**src/rtl/logic_issue_stage.sv**
```systemverilog
// logic_issue_stage: operand issue stage in front of the 32-bit logical units.
// Requests {op, a, b, tag} arrive over valid/ready and are buffered in a
// small FIFO. Each request spends one EXEC cycle driving the operand buses
// and unit select. The selected unit's result is then captured and held
// downstream with its tag until it is accepted.
//
// Optional feature macro: LOGIC_ISSUE_ZDRIVE_EN
//   defined   : idle op_a/op_b are driven all-z, op_sel keeps its last value
//   undefined : idle op_a/op_b are 0, idle op_sel is 0
//
// Ports:
//   clk, rst                   clock, synchronous active-high reset
//   in_valid/in_ready          request handshake
//   in_op, in_a, in_b, in_tag  request fields (op 7 is illegal)
//   op_a, op_b, op_sel         operand buses and unit select
//   res_in                     result from the selected unit
//   out_valid/out_ready        result handshake
//   out_data, out_tag, out_err captured result, its tag, illegal-op flag
module logic_issue_stage #(
   parameter int WIDTH = 32,
   parameter int DEPTH = 2,
   parameter int TAG_W = 4
) (
   input  logic             clk,
   input  logic             rst,
   input  logic             in_valid,
   output logic             in_ready,
   input  logic [2:0]       in_op,
   input  logic [WIDTH-1:0] in_a,
   input  logic [WIDTH-1:0] in_b,
   input  logic [TAG_W-1:0] in_tag,
   output logic [WIDTH-1:0] op_a,
   output logic [WIDTH-1:0] op_b,
   output logic [2:0]       op_sel,
   input  logic [WIDTH-1:0] res_in,
   output logic             out_valid,
   input  logic             out_ready,
   output logic [WIDTH-1:0] out_data,
   output logic [TAG_W-1:0] out_tag,
   output logic             out_err
);

   localparam int PW = $clog2(DEPTH);
   localparam int CW = PW + 1;

   typedef enum logic [1:0] {
      IDLE,
      EXEC,
      HOLD
   } state_t;

   state_t state;
   state_t state_nx;

   logic [2:0]       f_op  [DEPTH];
   logic [WIDTH-1:0] f_a   [DEPTH];
   logic [WIDTH-1:0] f_b   [DEPTH];
   logic [TAG_W-1:0] f_tag [DEPTH];

   logic [PW-1:0] wr_ptr;
   logic [PW-1:0] rd_ptr;
   logic [CW-1:0] count;

   logic full;
   logic empty;
   logic push;
   logic pop;

   logic [2:0]       h_op;
   logic [WIDTH-1:0] h_a;
   logic [WIDTH-1:0] h_b;
   logic [TAG_W-1:0] h_tag;
   logic             h_ill;

   logic [WIDTH-1:0] exe_a;
   logic [WIDTH-1:0] exe_b;

   // Full comes from the registered count, so a pop in the same cycle
   // never opens a slot for a push.
   assign full     = (count == CW'(DEPTH));
   assign empty    = (count == '0);
   assign in_ready = !full && !rst;
   assign push     = in_valid && in_ready;
   // EXEC is only entered with a non-empty FIFO, so the head is valid.
   assign pop      = (state == EXEC);

   assign h_op  = f_op[rd_ptr];
   assign h_a   = f_a[rd_ptr];
   assign h_b   = f_b[rd_ptr];
   assign h_tag = f_tag[rd_ptr];
   assign h_ill = (h_op == 3'd7);

   // Illegal op drives both buses low; NOT uses only a, so b is zeroed.
   assign exe_a = h_ill ? '0 : h_a;
   assign exe_b = (h_ill || h_op == 3'd6) ? '0 : h_b;

   always_ff @(posedge clk) begin
      if (push) begin
         f_op[wr_ptr]  <= in_op;
         f_a[wr_ptr]   <= in_a;
         f_b[wr_ptr]   <= in_b;
         f_tag[wr_ptr] <= in_tag;
      end
   end

   always_ff @(posedge clk) begin
      if (rst) begin
         state     <= IDLE;
         wr_ptr    <= '0;
         rd_ptr    <= '0;
         count     <= '0;
         out_valid <= 1'b0;
         out_data  <= '0;
         out_tag   <= '0;
         out_err   <= 1'b0;
      end else begin
         state <= state_nx;
         if (push) begin
            wr_ptr <= wr_ptr + 1'b1;
         end
         if (pop) begin
            rd_ptr <= rd_ptr + 1'b1;
         end
         if (push && !pop) begin
            count <= count + 1'b1;
         end else if (pop && !push) begin
            count <= count - 1'b1;
         end
         if (pop) begin
            out_valid <= 1'b1;
            out_data  <= h_ill ? '0 : res_in;
            out_tag   <= h_tag;
            out_err   <= h_ill;
         end else if (state == HOLD && out_ready) begin
            out_valid <= 1'b0;
         end
      end
   end

   always_comb begin
      state_nx = state;
      unique case (state)
         IDLE: begin
            if (!empty) begin
               state_nx = EXEC;
            end
         end
         EXEC: begin
            state_nx = HOLD;
         end
         HOLD: begin
            if (out_ready) begin
               state_nx = empty ? IDLE : EXEC;
            end
         end
         default: begin
            state_nx = IDLE;
         end
      endcase
   end

`ifdef LOGIC_ISSUE_ZDRIVE_EN
   logic [2:0] sel_q;

   always_ff @(posedge clk) begin
      if (rst) begin
         sel_q <= '0;
      end else if (pop) begin
         sel_q <= h_op;
      end
   end

   assign op_a   = pop ? exe_a : 'z;
   assign op_b   = pop ? exe_b : 'z;
   assign op_sel = pop ? h_op : sel_q;
`else
   assign op_a   = pop ? exe_a : '0;
   assign op_b   = pop ? exe_b : '0;
   assign op_sel = pop ? h_op : 3'd0;
`endif

endmodule

```
**config.mk**
```make
export PLATFORM = ihp-sg13g2
export DESIGN_NAME = logic_issue_stage
export DESIGN_NICKNAME = d
export VERILOG_FILES = /design/src/rtl/logic_issue_stage.sv
export SDC_FILE = /design/constraint.sdc
export NUM_CORES = 1
export LEC_CHECK = 0
export BUFFER_PORTS_ARGS = -buffer_cell sg13g2_buf_2
export CAP_MARGIN = 10
export CORE_ASPECT_RATIO = 1.5
export CORE_UTILIZATION = 54
export CTS_BUF_LIST = sg13g2_buf_4 sg13g2_buf_8 sg13g2_buf_16
export CTS_CLUSTER_SIZE = 4
export DETAILED_ROUTE_END_ITERATION = 8
export GPL_TIMING_DRIVEN = 0
export HOLD_SLACK_MARGIN = 0.03
export PLACE_DENSITY = 0.78
export SLEW_MARGIN = 10
export SYNTH_ARGS = -nofsm -noshare
export SYNTH_HDL_FRONTEND = slang
export SYNTH_SLANG_ARGS = --single-unit
```
**constraint.sdc**
```tcl
create_clock -name clk -period 1.6 [get_ports clk]
set_clock_uncertainty 0.2 [all_clocks]
set_input_delay 0.16 -clock clk [delete_from_list [all_inputs] [get_ports clk]]
set_output_delay 0.16 -clock clk [all_outputs]
set_load 0.05 [all_outputs]
```
== After elaboration in Yosys (flattened, before gate mapping) ==
Memory sizes are Yosys's and may differ from the RTL's. A register that Yosys moved wholly into a read port is not among the register bits.
Index checks and enable logic that the tools add are counted.
Widths: inputs -> output; s select.

* $add $sub $neg: 4
* Eq/ne operators: 7
* Multiplexer cells: 22
* Reductions and logical operators: 15

{| class="wikitable"
|+ Operator list
! kind !! count
|-
| $mux 32 || 5
|-
| $mux 1 || 11
|-
| $mux 2 || 4
|-
| $eq 3x3->1 const B || 2
|-
| $pmux 2 s3 || 1
|-
| $logic_and 1x1->1 || 5
|-
| $eq 2x2->1 const B || 2
|-
| $logic_not 1->1 || 4
|-
| $logic_not 2->1 || 2
|-
| $ne 2x2->1 const B || 2
|-
| $reduce_bool 2->1 || 2
|-
| $mux 3 || 1
|-
| $add 1x1->1 const B || 2
|-
| $add 2x1->2 const B || 1
|-
| $eq 2x1->1 const B || 1
|-
| $reduce_and 2->1 || 1
|-
| $sub 2x1->2 const B || 1
|-
| $logic_or 1x1->1 || 1
|}

* Flip-flop bits (word level): 40
* RAM bits: 142
* Bits of input ports: 107
* Output and inout port bits: 106
* Memories: 4

{| class="wikitable"
|+ Memories
! memory !! depth !! width !! read ports !! clocked after Yosys merged registers in !! wr ports !! RTL line !! source
|-
| f_a || 2 || 32 || 1 || 1 || 1 || 56 || <nowiki>logic [WIDTH-1:0] f_a [DEPTH];</nowiki>
|-
| f_b || 2 || 32 || 1 || 1 || 1 || 57 || <nowiki>logic [WIDTH-1:0] f_b [DEPTH];</nowiki>
|-
| f_tag || 2 || 4 || 1 || 1 || 1 || 58 || <nowiki>logic [TAG_W-1:0] f_tag [DEPTH];</nowiki>
|-
| f_op || 2 || 3 || 1 || 1 || 1 || 55 || <nowiki>logic [2:0] f_op [DEPTH];</nowiki>
|}

== Logic depth before layout (Yosys ltp) ==
Gate-level depths: netlist (run 1).

* Depth after elaboration: 8
* Gate-level depth with buffers: 7

== Worst setup path after synthesis (run 1) ==
No wires, ideal clock.

* Path kind: register to output
* From: reg with a tool-made name
* To: out op_a[10]
* Arrival: 1.040 ns
* Data required time: 1.240 ns
* Slack: 0.200 ns
* Cell stages (with the launch flop): 8
* Cells stage by stage: dfrbpq_1 buf_4 and3_1 a22oi_1 buf_2 nand2_2 buf_2 nor2_1

{| class="wikitable"
|+ RTL lines
! what !! RTL line !! source
|-
| to (decl) || 32 || <nowiki>output logic [WIDTH-1:0] op_a,</nowiki>
|}

==> results of run 1 <==
==> area by class of cell <==
| class | instances | area share [%] |
|---|---|---|
| flip-flops and latches | 187 | 36.27 |
| repair buffers | 401 | 23.98 |
| multi-input cells | 493 | 23.85 |
| clock buffers | 49 | 5.952 |
| tie cells | 187 | 5.371 |
| plain buffers | 54 | 4.380 |
| clock inverters | 5 | 0.1077 |
| inverters | 4 | 0.08616 |
==> timing repair <==
| action | in CTS | in global routing |
|---|---|---|
| hold buffers | 106 | 0 |
| pin swaps | 51 | 14 |
| setup buffers | 21 | 13 |
| endpoints found under the hold margin | 183 | 0 |
| gates resized for setup | 338 | 48 |
| endpoints found under the setup margin | 144 | 210 |
==> layer usage <==
layer | GRT usage [%] | up-vias
Metal5 | 0 | -
Metal4 | 0.4013 | 0
Metal3 | 17.08 | 224
Metal2 | 38.98 | 3682
Metal1 | - | 3789
==> worst max-delay path, cell delays in order, from the launching register on <==
cell and delay [ns]:
sg13g2_dfrbpq_2 0.21, sg13g2_buf_16 0.09, sg13g2_and3_1 0.08, sg13g2_a22oi_1 0.10
sg13g2_buf_4 0.12, sg13g2_nand2_2 0.07, sg13g2_buf_8 0.10, sg13g2_buf_8 0.08
sg13g2_buf_16 0.08, sg13g2_nor2_2 0.08, sg13g2_buf_8 0.11
==> power by group through the flow <==
| stage | logic [mW] | clock network, mW | registers (mW) |
|---|---|---|---|
| global route | 8.06 | 4.69 | 9.87 |
| finish | 7.65 | 4.48 | 9.74 |
| global placement | 4.83 | 0 | 9.58 |
| CTS | 7.14 | 4.46 | 9.64 |
| detailed placement | 5.10 | 0 | 9.64 |
| floorplan | 3.42 | 0 | 9.72 |
==> cells in the mapped netlist, drive strengths merged (2+ instances only) <==
library cell / instances
a21oi: 102
nor3: 9
buf: 58
nor2: 79
xnor2: 3
nor2b: 69
and3: 2
mux2: 146
nand3: 32
inv: 4
nand2: 36
dfrbpq: 187
and2: 2
o21ai: 5
nand2b: 4
==> flip-flops by register name (all words and copies together) (netlist names), named ones only <==
| register | cells |
|---|---|
| f_a | 64 |
| f_b | 64 |
| out_data | 32 |
| f_tag | 8 |
| f_op | 6 |
| out_tag | 4 |
| count | 2 |
| state | 2 |
| out_err | 1 |
| out_valid | 1 |
| rd_ptr | 1 |
| wr_ptr | 1 |
==> stage by stage <==
| stage | hold slack, ns | util (%) | total power, mW |
|---|---|---|---|
| after floorplan | 0.06652 | - | 13.15 |
| after global placement | 0.08148 | 66.97 | 14.41 |
| after detailed placement | 0.08747 | 68.28 | 14.73 |
| final | 0.09049 | 89.24 | 21.87 |
| after global routing | 0.1027 | 89.24 | 22.63 |
| after CTS | 0.07958 | 88.10 | 21.24 |
==> cells by family (layout without fill, tap and decap cells) <==
kind of cell	Yosys count	after routing	synth area share [%]
and+or+nand+nor	235	235	12.42
DFF	187	187	58.35
muxes	146	146	16.87
AOI/OAI and AO/OA	109	109	6.333
buffers and inverters	62	513	5.697
xor gates and xnor gates	3	3	0.2774
other	1	187	0.04623
==> worst paths after layout <==
path                               end  cells after the start
max                            op_a[6]                     10
min             out_valid$_SDFFE_PP0P_                      1
max reg2reg  out_data[27]$_SDFFE_PP0P_                      9
min reg2reg     out_valid$_SDFFE_PP0P_                      1
==> placed cells by master (no fill, tap or decap), types with 3 or more instances in the layout <==
cell and n:
sg13g2_buf_2 174, sg13g2_nor2_1 14, sg13g2_buf_16 39, sg13g2_dlygate4sd3_1 106
sg13g2_nand2_1 33, sg13g2_a21oi_1 79, sg13g2_nand2b_1 4, sg13g2_xnor2_1 3
sg13g2_dfrbpq_2 3, sg13g2_nand3_1 32, sg13g2_buf_8 131, sg13g2_buf_1 39
sg13g2_buf_4 15, sg13g2_o21ai_1 5, sg13g2_mux2_1 146, sg13g2_nor2_2 65
sg13g2_nor2b_1 62, sg13g2_inv_1 9, sg13g2_nand2_2 3, sg13g2_tiehi 187
sg13g2_nor3_1 8, sg13g2_nor2b_2 7, sg13g2_dfrbpq_1 184, sg13g2_a21oi_2 23
==> Flow_metrics.wiki, run 1 <==
{| class="wikitable"
! Metric !! Value
|-
| Status || finished with violations
|-
| Failing checks || max-fanout violations, negative setup slack
|-
| Sequential share of power || 44.5%
|-
| Measured slew at the worst slew-check pin || 0.2123 ns
|-
| Number of global-route vias before repair || 7985
|-
| Share of layout cells above drive strength 1 || 33.41%
|-
| Count of buffers inserted at the top-level ports || 211
|-
| Area growth, synth to finish || 60.95%
|-
| Antenna cell count || 0
|-
| Number of standard-cell rows in the floorplan || 54
|-
| Initial standard-cell utilization of the core || 55.45%
|-
| Class of the tightest hold or removal check || flip-flop to flip-flop
|-
| Flop-to-flop setup slack || 0.04 ns
|-
| Maximum vdd drop || 8420 uV
|-
| Number of H-tree levels || 5
|-
| Cell area after synthesis || 15700 um^2
|-
| Net switching power || 5.966 mW
|-
| Data required time of the critical path || 1.24 ns
|-
| Total power per unit cell area || 865.5 nW/um^2
|-
| Top cells by area, synth || sg13g2_dfrbpq_1 (58%), sg13g2_mux2_1 (17%), sg13g2_a21oi_1 (5.9%), sg13g2_nor2b_1 (3.9%), sg13g2_nor2_1 (3.7%)
|-
| Vias per std cell || 5.576
|-
| FF+latch area || 9166 um^2
|-
| Routed wirelength normalized by instance count || 30.66 um
|-
| Maximum buffer depth of the clock tree || 3
|-
| Max-capacitance violation count || 0
|-
| Hold Startpoint || state[1]$_SDFFE_PP0P_
|-
| Unrepaired setup endpoints after global routing || true
|-
| Area of the core || 28320 um^2
|-
| Highest metal layer with signal wires || Metal4
|-
| Largest net degree at the start of global routing || 17
|-
| Design Area, Final || 25270 um^2
|-
| # clock sinks || 187
|-
| Post-route DRC || 0
|-
| Boundary Pins || 213
|-
| Net count, final || 1484
|-
| Final Max Tran Viols || 0
|-
| Total Die Area || 42480 um^2
|-
| Drt initial violations || 507
|-
| Setup WS post-layout || -0.2304 ns
|-
| Routability congestion estimate || 0.5430
|-
| Maximum fanout encountered on the critical timing path || 8
|-
| Placed instance count || 1191
|-
| Type of destination of the critical path || output pin
|-
| Count of state elements after synthesis || 187
|-
| CTS tree || built
|-
| Highest clock rate || 0.5463 GHz
|-
| Root buffer cell || sg13g2_buf_8
|-
| Launching element type of the critical path || flip-flop
|-
| Number of max-fanout violations in the final report || 1
|-
| Clock slew seen by the registers of the worst setup and hold paths || 0.03 ns
|-
| Fill cell total of the finished layout || 713
|-
| Metal4 wire length || 1.316 mm
|-
| Rel. slew slack || 91.53%
|-
| Min Tclk post-route || 1.830 ns
|-
| Number of buffers inserted during clock tree synthesis || 49
|-
| Antenna-violating nets left || 0
|-
| Share of the synthesized area in the top cell type || 58.35%
|-
| Number of antenna violations at the first check in global routing || 0
|-
| # setup viols final || 67
|-
| Wire length of the first global-routing pass || 63.24 mm
|-
| Cell area after placement || 19330 um^2
|-
| Post-synthesis average cell area || 21.13 um^2
|-
| Aggregate global routing overflow || 0
|-
| Sequential area share after synthesis || 58.35%
|-
| Clk network pwr share || 20.5%
|-
| Final clock period utilization by the worst path || 114.4%
|-
| YS warnings || 1
|-
| Most area-hungry cell type in the Yosys netlist || sg13g2_dfrbpq_1
|-
| Main synth FF type || sg13g2_dfrbpq_1
|-
| Path type of the worst setup path || flip-flop to output pin
|-
| Internal power of the cells || 15.90 mW
|-
| Horizontal die dimension || 174.2 um
|-
| Half-perimeter wire length after placement || 25.47 mm
|-
| Wl on Metal2 || 25.12 mm
|-
| Number of vias in the routed layout || 7695
|-
| Tapcells inserted || 0
|-
| Post-Place Setup Slack || -0.5203 ns
|-
| Standby leakage power || 517.2 nW
|-
| Total negative setup slack || -12.08 ns
|-
| Switching power share of the total || 27.28%
|-
| Non-Filler Instances || 1380
|-
| Routed Metal3 length || 15.87 mm
|-
| Post-Synthesis Cells || 743
|-
| Total track usage || 13.38%
|-
| DIE HEIGHT || 243.8 um
|-
| Final count of hold timing violations || 0
|-
| Drt total wl || 42.31 mm
|-
| Data arrival time at the worst-slack endpoint || 1.47 ns
|-
| First-pass DRT Iterations || 5
|-
| Count of cell types in the netlist || 27
|-
| Skew-Pair Late Insertion Delay || 0.37 ns
|-
| Logic gate share of total power || 35.0%
|-
| Area of the multi-input gates || 6027 um^2
|}
(Power assumes the default switching activity.)
==> run 2, diff against run 1 <==
Settings changed: SKIP_CTS_REPAIR_TIMING set to 1.
==> Flow_metrics.wiki, run 2 (synthesis results as in run 1) <==
{| class="wikitable"
! Metric !! Value
|-
| Most common cell after layout, fill and taps aside || sg13g2_tiehi
|-
| Number of buffers inserted during clock tree synthesis || 49 (unchanged)
|-
| Number of H-tree levels || 5 (unchanged)
|-
| Largest registers in the final layout || f_a (64), f_b (64), out_data (32)
|-
| Final Max Tran Viols || 0 (unchanged)
|-
| Cell class contributing the biggest share of worst-path delay || buffers and inverters
|-
| Number of vias in the routed layout || 7548 (-1.9%)
|-
| Data required time of the critical path || 1.24 ns (about the same)
|-
| Final count of hold timing violations || 0 (unchanged)
|-
| Highest clock rate || 0.5471 GHz (+0.14%)
|-
| First-pass DRT Iterations || 4 (-1)
|-
| Post-route core utilization || 87.38% (-1.9 points)
|-
| Min Tclk post-route || 1.828 ns (-0.002587 ns)
|-
| Antenna-violating nets left || 0 (unchanged)
|-
| Delay of the slowest critical-path stage || 0.21 ns (about the same)
|-
| DIE HEIGHT || 243.8 um (unchanged)
|-
| Ordered cell list for the critical path || buf_16 > and3_1 > a22oi_1 > buf_4 > nand2_2 > buf_8 > buf_16 > buf_16 > nor2_2 > buf_8
|-
| Count of buffers inserted at the top-level ports || 211 (unchanged)
|-
| Setup WS post-layout || -0.2278 ns (+0.002587 ns)
|-
| Fill cell total of the finished layout || 753 (+5.6%)
|-
| Failing checks || max-fanout violations, negative setup slack
|-
| Total power per unit cell area || 862.7 nW/um^2 (-0.33%)
|-
| Metal4 layer usage reported by global route || 0% (-0.40 points)
|-
| CTS tree || built
|-
| Maximum buffer depth of the clock tree || 3 (unchanged)
|-
| Total track usage || 10.34% (-3.0 points)
|-
| Most frequent cells in the layout || sg13g2_tiehi (187), sg13g2_dfrbpq_1 (184), sg13g2_buf_2 (171), sg13g2_mux2_1 (146), sg13g2_buf_8 (127)
|-
| Launching element type of the critical path || flip-flop
|-
| Root buffer cell || sg13g2_buf_8
|-
| Hold Startpoint || out_data[26]$_SDFFE_PP0P_
|-
| Drt initial violations || 528 (+4.1%)
|-
| Path type of the worst setup path || flip-flop to output pin
|-
| Worst hold path stage count || 2 (+1)
|-
| Data arrival time at the worst-slack endpoint || 1.47 ns (about the same)
|-
| Fraction of Metal2 tracks used by global routing || 27.84% (-11 points)
|-
| Boundary Pins || 213 (unchanged)
|-
| Cell type with the highest occurrence count on the critical path || sg13g2_buf_16
|-
| Final clock period utilization by the worst path || 114.2% (-0.16 points)
|-
| Number of global-route vias before repair || 6856 (-14%)
|-
| Design Area, Final || 24740 um^2 (-2.1%)
|-
| Cell area after placement || 19330 um^2 (unchanged)
|-
| Measured slew at the worst slew-check pin || 0.1992 ns (-0.01308 ns)
|-
| Net count, final || 1472 (-0.81%)
|-
| Aggregate global routing overflow || 0 (unchanged)
|-
| Total negative setup slack || -12.66 ns (-0.5805 ns)
|-
| Maximum vdd drop || 13140 uV (+56%)
|-
| Total Die Area || 42480 um^2 (unchanged)
|-
| Tapcells inserted || 0 (unchanged)
|-
| Status || finished with violations
|-
| Skew-Pair Late Insertion Delay || 0.37 ns (about the same)
|-
| Clock slew seen by the registers of the worst setup and hold paths || 0.03 ns (about the same)
|-
| Maximum fanout encountered on the critical timing path || 8 (unchanged)
|-
| Vias per std cell || 5.518 (-1.0%)
|-
| Metal3 usage || 15.13% (-2.0 points)
|-
| Endpoint of the worst hold path || out_data[26]$_SDFFE_PP0P_
|-
| Horizontal die dimension || 174.2 um (unchanged)
|-
| Max-capacitance violation count || 0 (unchanged)
|-
| Standby leakage power || 533.8 nW (+3.2%)
|-
| Wl on Metal2 || 23.84 mm (-5.1%)
|-
| Highest-delay cell along the critical path || sg13g2_dfrbpq_2
|-
| # clock sinks || 187 (unchanged)
|-
| Rel. slew slack || 92.05% (+0.52 points)
|-
| Buf/Inv on CP || 6 (unchanged)
|-
| Unrepaired setup endpoints after global routing || true
|-
| Class of the tightest hold or removal check || flip-flop to flip-flop
|-
| Routed Metal3 length || 15.47 mm (-2.5%)
|-
| Post-route DRC || 0 (unchanged)
|-
| Area growth, synth to finish || 57.59%
|-
| Antenna cell count || 0 (unchanged)
|-
| Worst reg2reg path depth || 9 (unchanged)
|-
| Drt total wl || 40.75 mm (-3.7%)
|-
| Half-perimeter wire length after placement || 25.47 mm (unchanged)
|-
| Share of layout cells above drive strength 1 || 31.21% (-2.2 points)
|-
| Wire length of the first global-routing pass || 49.10 mm (-22%)
|-
| Number of standard-cell rows in the floorplan || 54 (unchanged)
|-
| Non-Filler Instances || 1368 (-0.87%)
|-
| Gr busiest metal || Metal2
|-
| Routed wirelength normalized by instance count || 29.79 um (-2.8%)
|-
| Placed instance count || 1191 (unchanged)
|-
| # setup viols final || 124 (+85%)
|-
| Initial standard-cell utilization of the core || 55.45% (unchanged)
|-
| Routability congestion estimate || 0.5430 (unchanged)
|-
| Capturing point of the worst reg2reg path || out_data[21]$_SDFFE_PP0P_
|-
| Number of antenna violations at the first check in global routing || 0 (unchanged)
|-
| Number of max-fanout violations in the final report || 1 (unchanged)
|-
| Metal4 wire length || 1.420 mm (+7.9%)
|-
| Area of the core || 28320 um^2 (unchanged)
|-
| Flop-to-flop setup slack || 0.05 ns (about the same)
|-
| Type of destination of the critical path || output pin
|-
| Largest net degree at the start of global routing || 17 (unchanged)
|-
| Post-Place Setup Slack || -0.5203 ns (unchanged)
|}
==> run 2: cell count changes in the layout (fill, tap and decap cells not counted), sizes merged <==
cell	change
buf	-13
dlygate4sd3	+1
==> run 2: report_power, final <==
group	switching [mW]	internal [mW]
Combinational	3.53	3.66
Clock	1.50	2.98
Sequential	0.742	8.94
==> run 2: tightest hold or removal path, cell delays in order (launching register included) <==
cell and delay, ns:
sg13g2_dfrbpq_1 0.17, sg13g2_nand2_1 0.03, sg13g2_a21oi_1 0.05
==> run 2: routing by layer <==
layer / part of all wire [%] / vias to the layer above
Metal5: 0.025 / -
Metal4: 3.5 / 4
Metal3: 38 / 229
Metal2: 59 / 3551
Metal1: - / 3764
==> run 2: how the worst max path moves through the flow <==
| stage | to | slack (ns) | depth (start not counted) |
|---|---|---|---|
| after floorplan | op_a[10] | 0.20 | 7 |
| after global placement | op_a[0] | -0.03 | 6 |
| after detailed placement | op_a[22] | -0.52 | 9 |
| after CTS | op_a[22] | -0.94 | 9 |
| after global routing | op_a[9] | -0.34 | 10 |
| final | op_a[9] | -0.23 | 10 |
==> run 2: layout make-up <==
cell class | instances | area (um^2) | area share (%)
sequential | 187 | 9166 | 37.05
inverter | 4 | 21.77 | 0.08800
clock inverter | 5 | 27.22 | 0.1100
timing repair buffer | 387 | 5646 | 22.82
clock buffer | 49 | 1504 | 6.079
tie | 187 | 1357 | 5.485
multi-input combinational | 493 | 5958 | 24.08
buffer | 56 | 1060 | 4.283
==> run 2: per-stage QoR <==
step,power [mW],hold WS [ns]
4_1_cts,19.18,-0.2978
2_1_floorplan,13.15,0.06652
5_1_grt,22.11,0.1063
6_report,21.34,0.09715
3_5_place_dp,14.73,0.08747
3_3_place_gp,14.41,0.08148
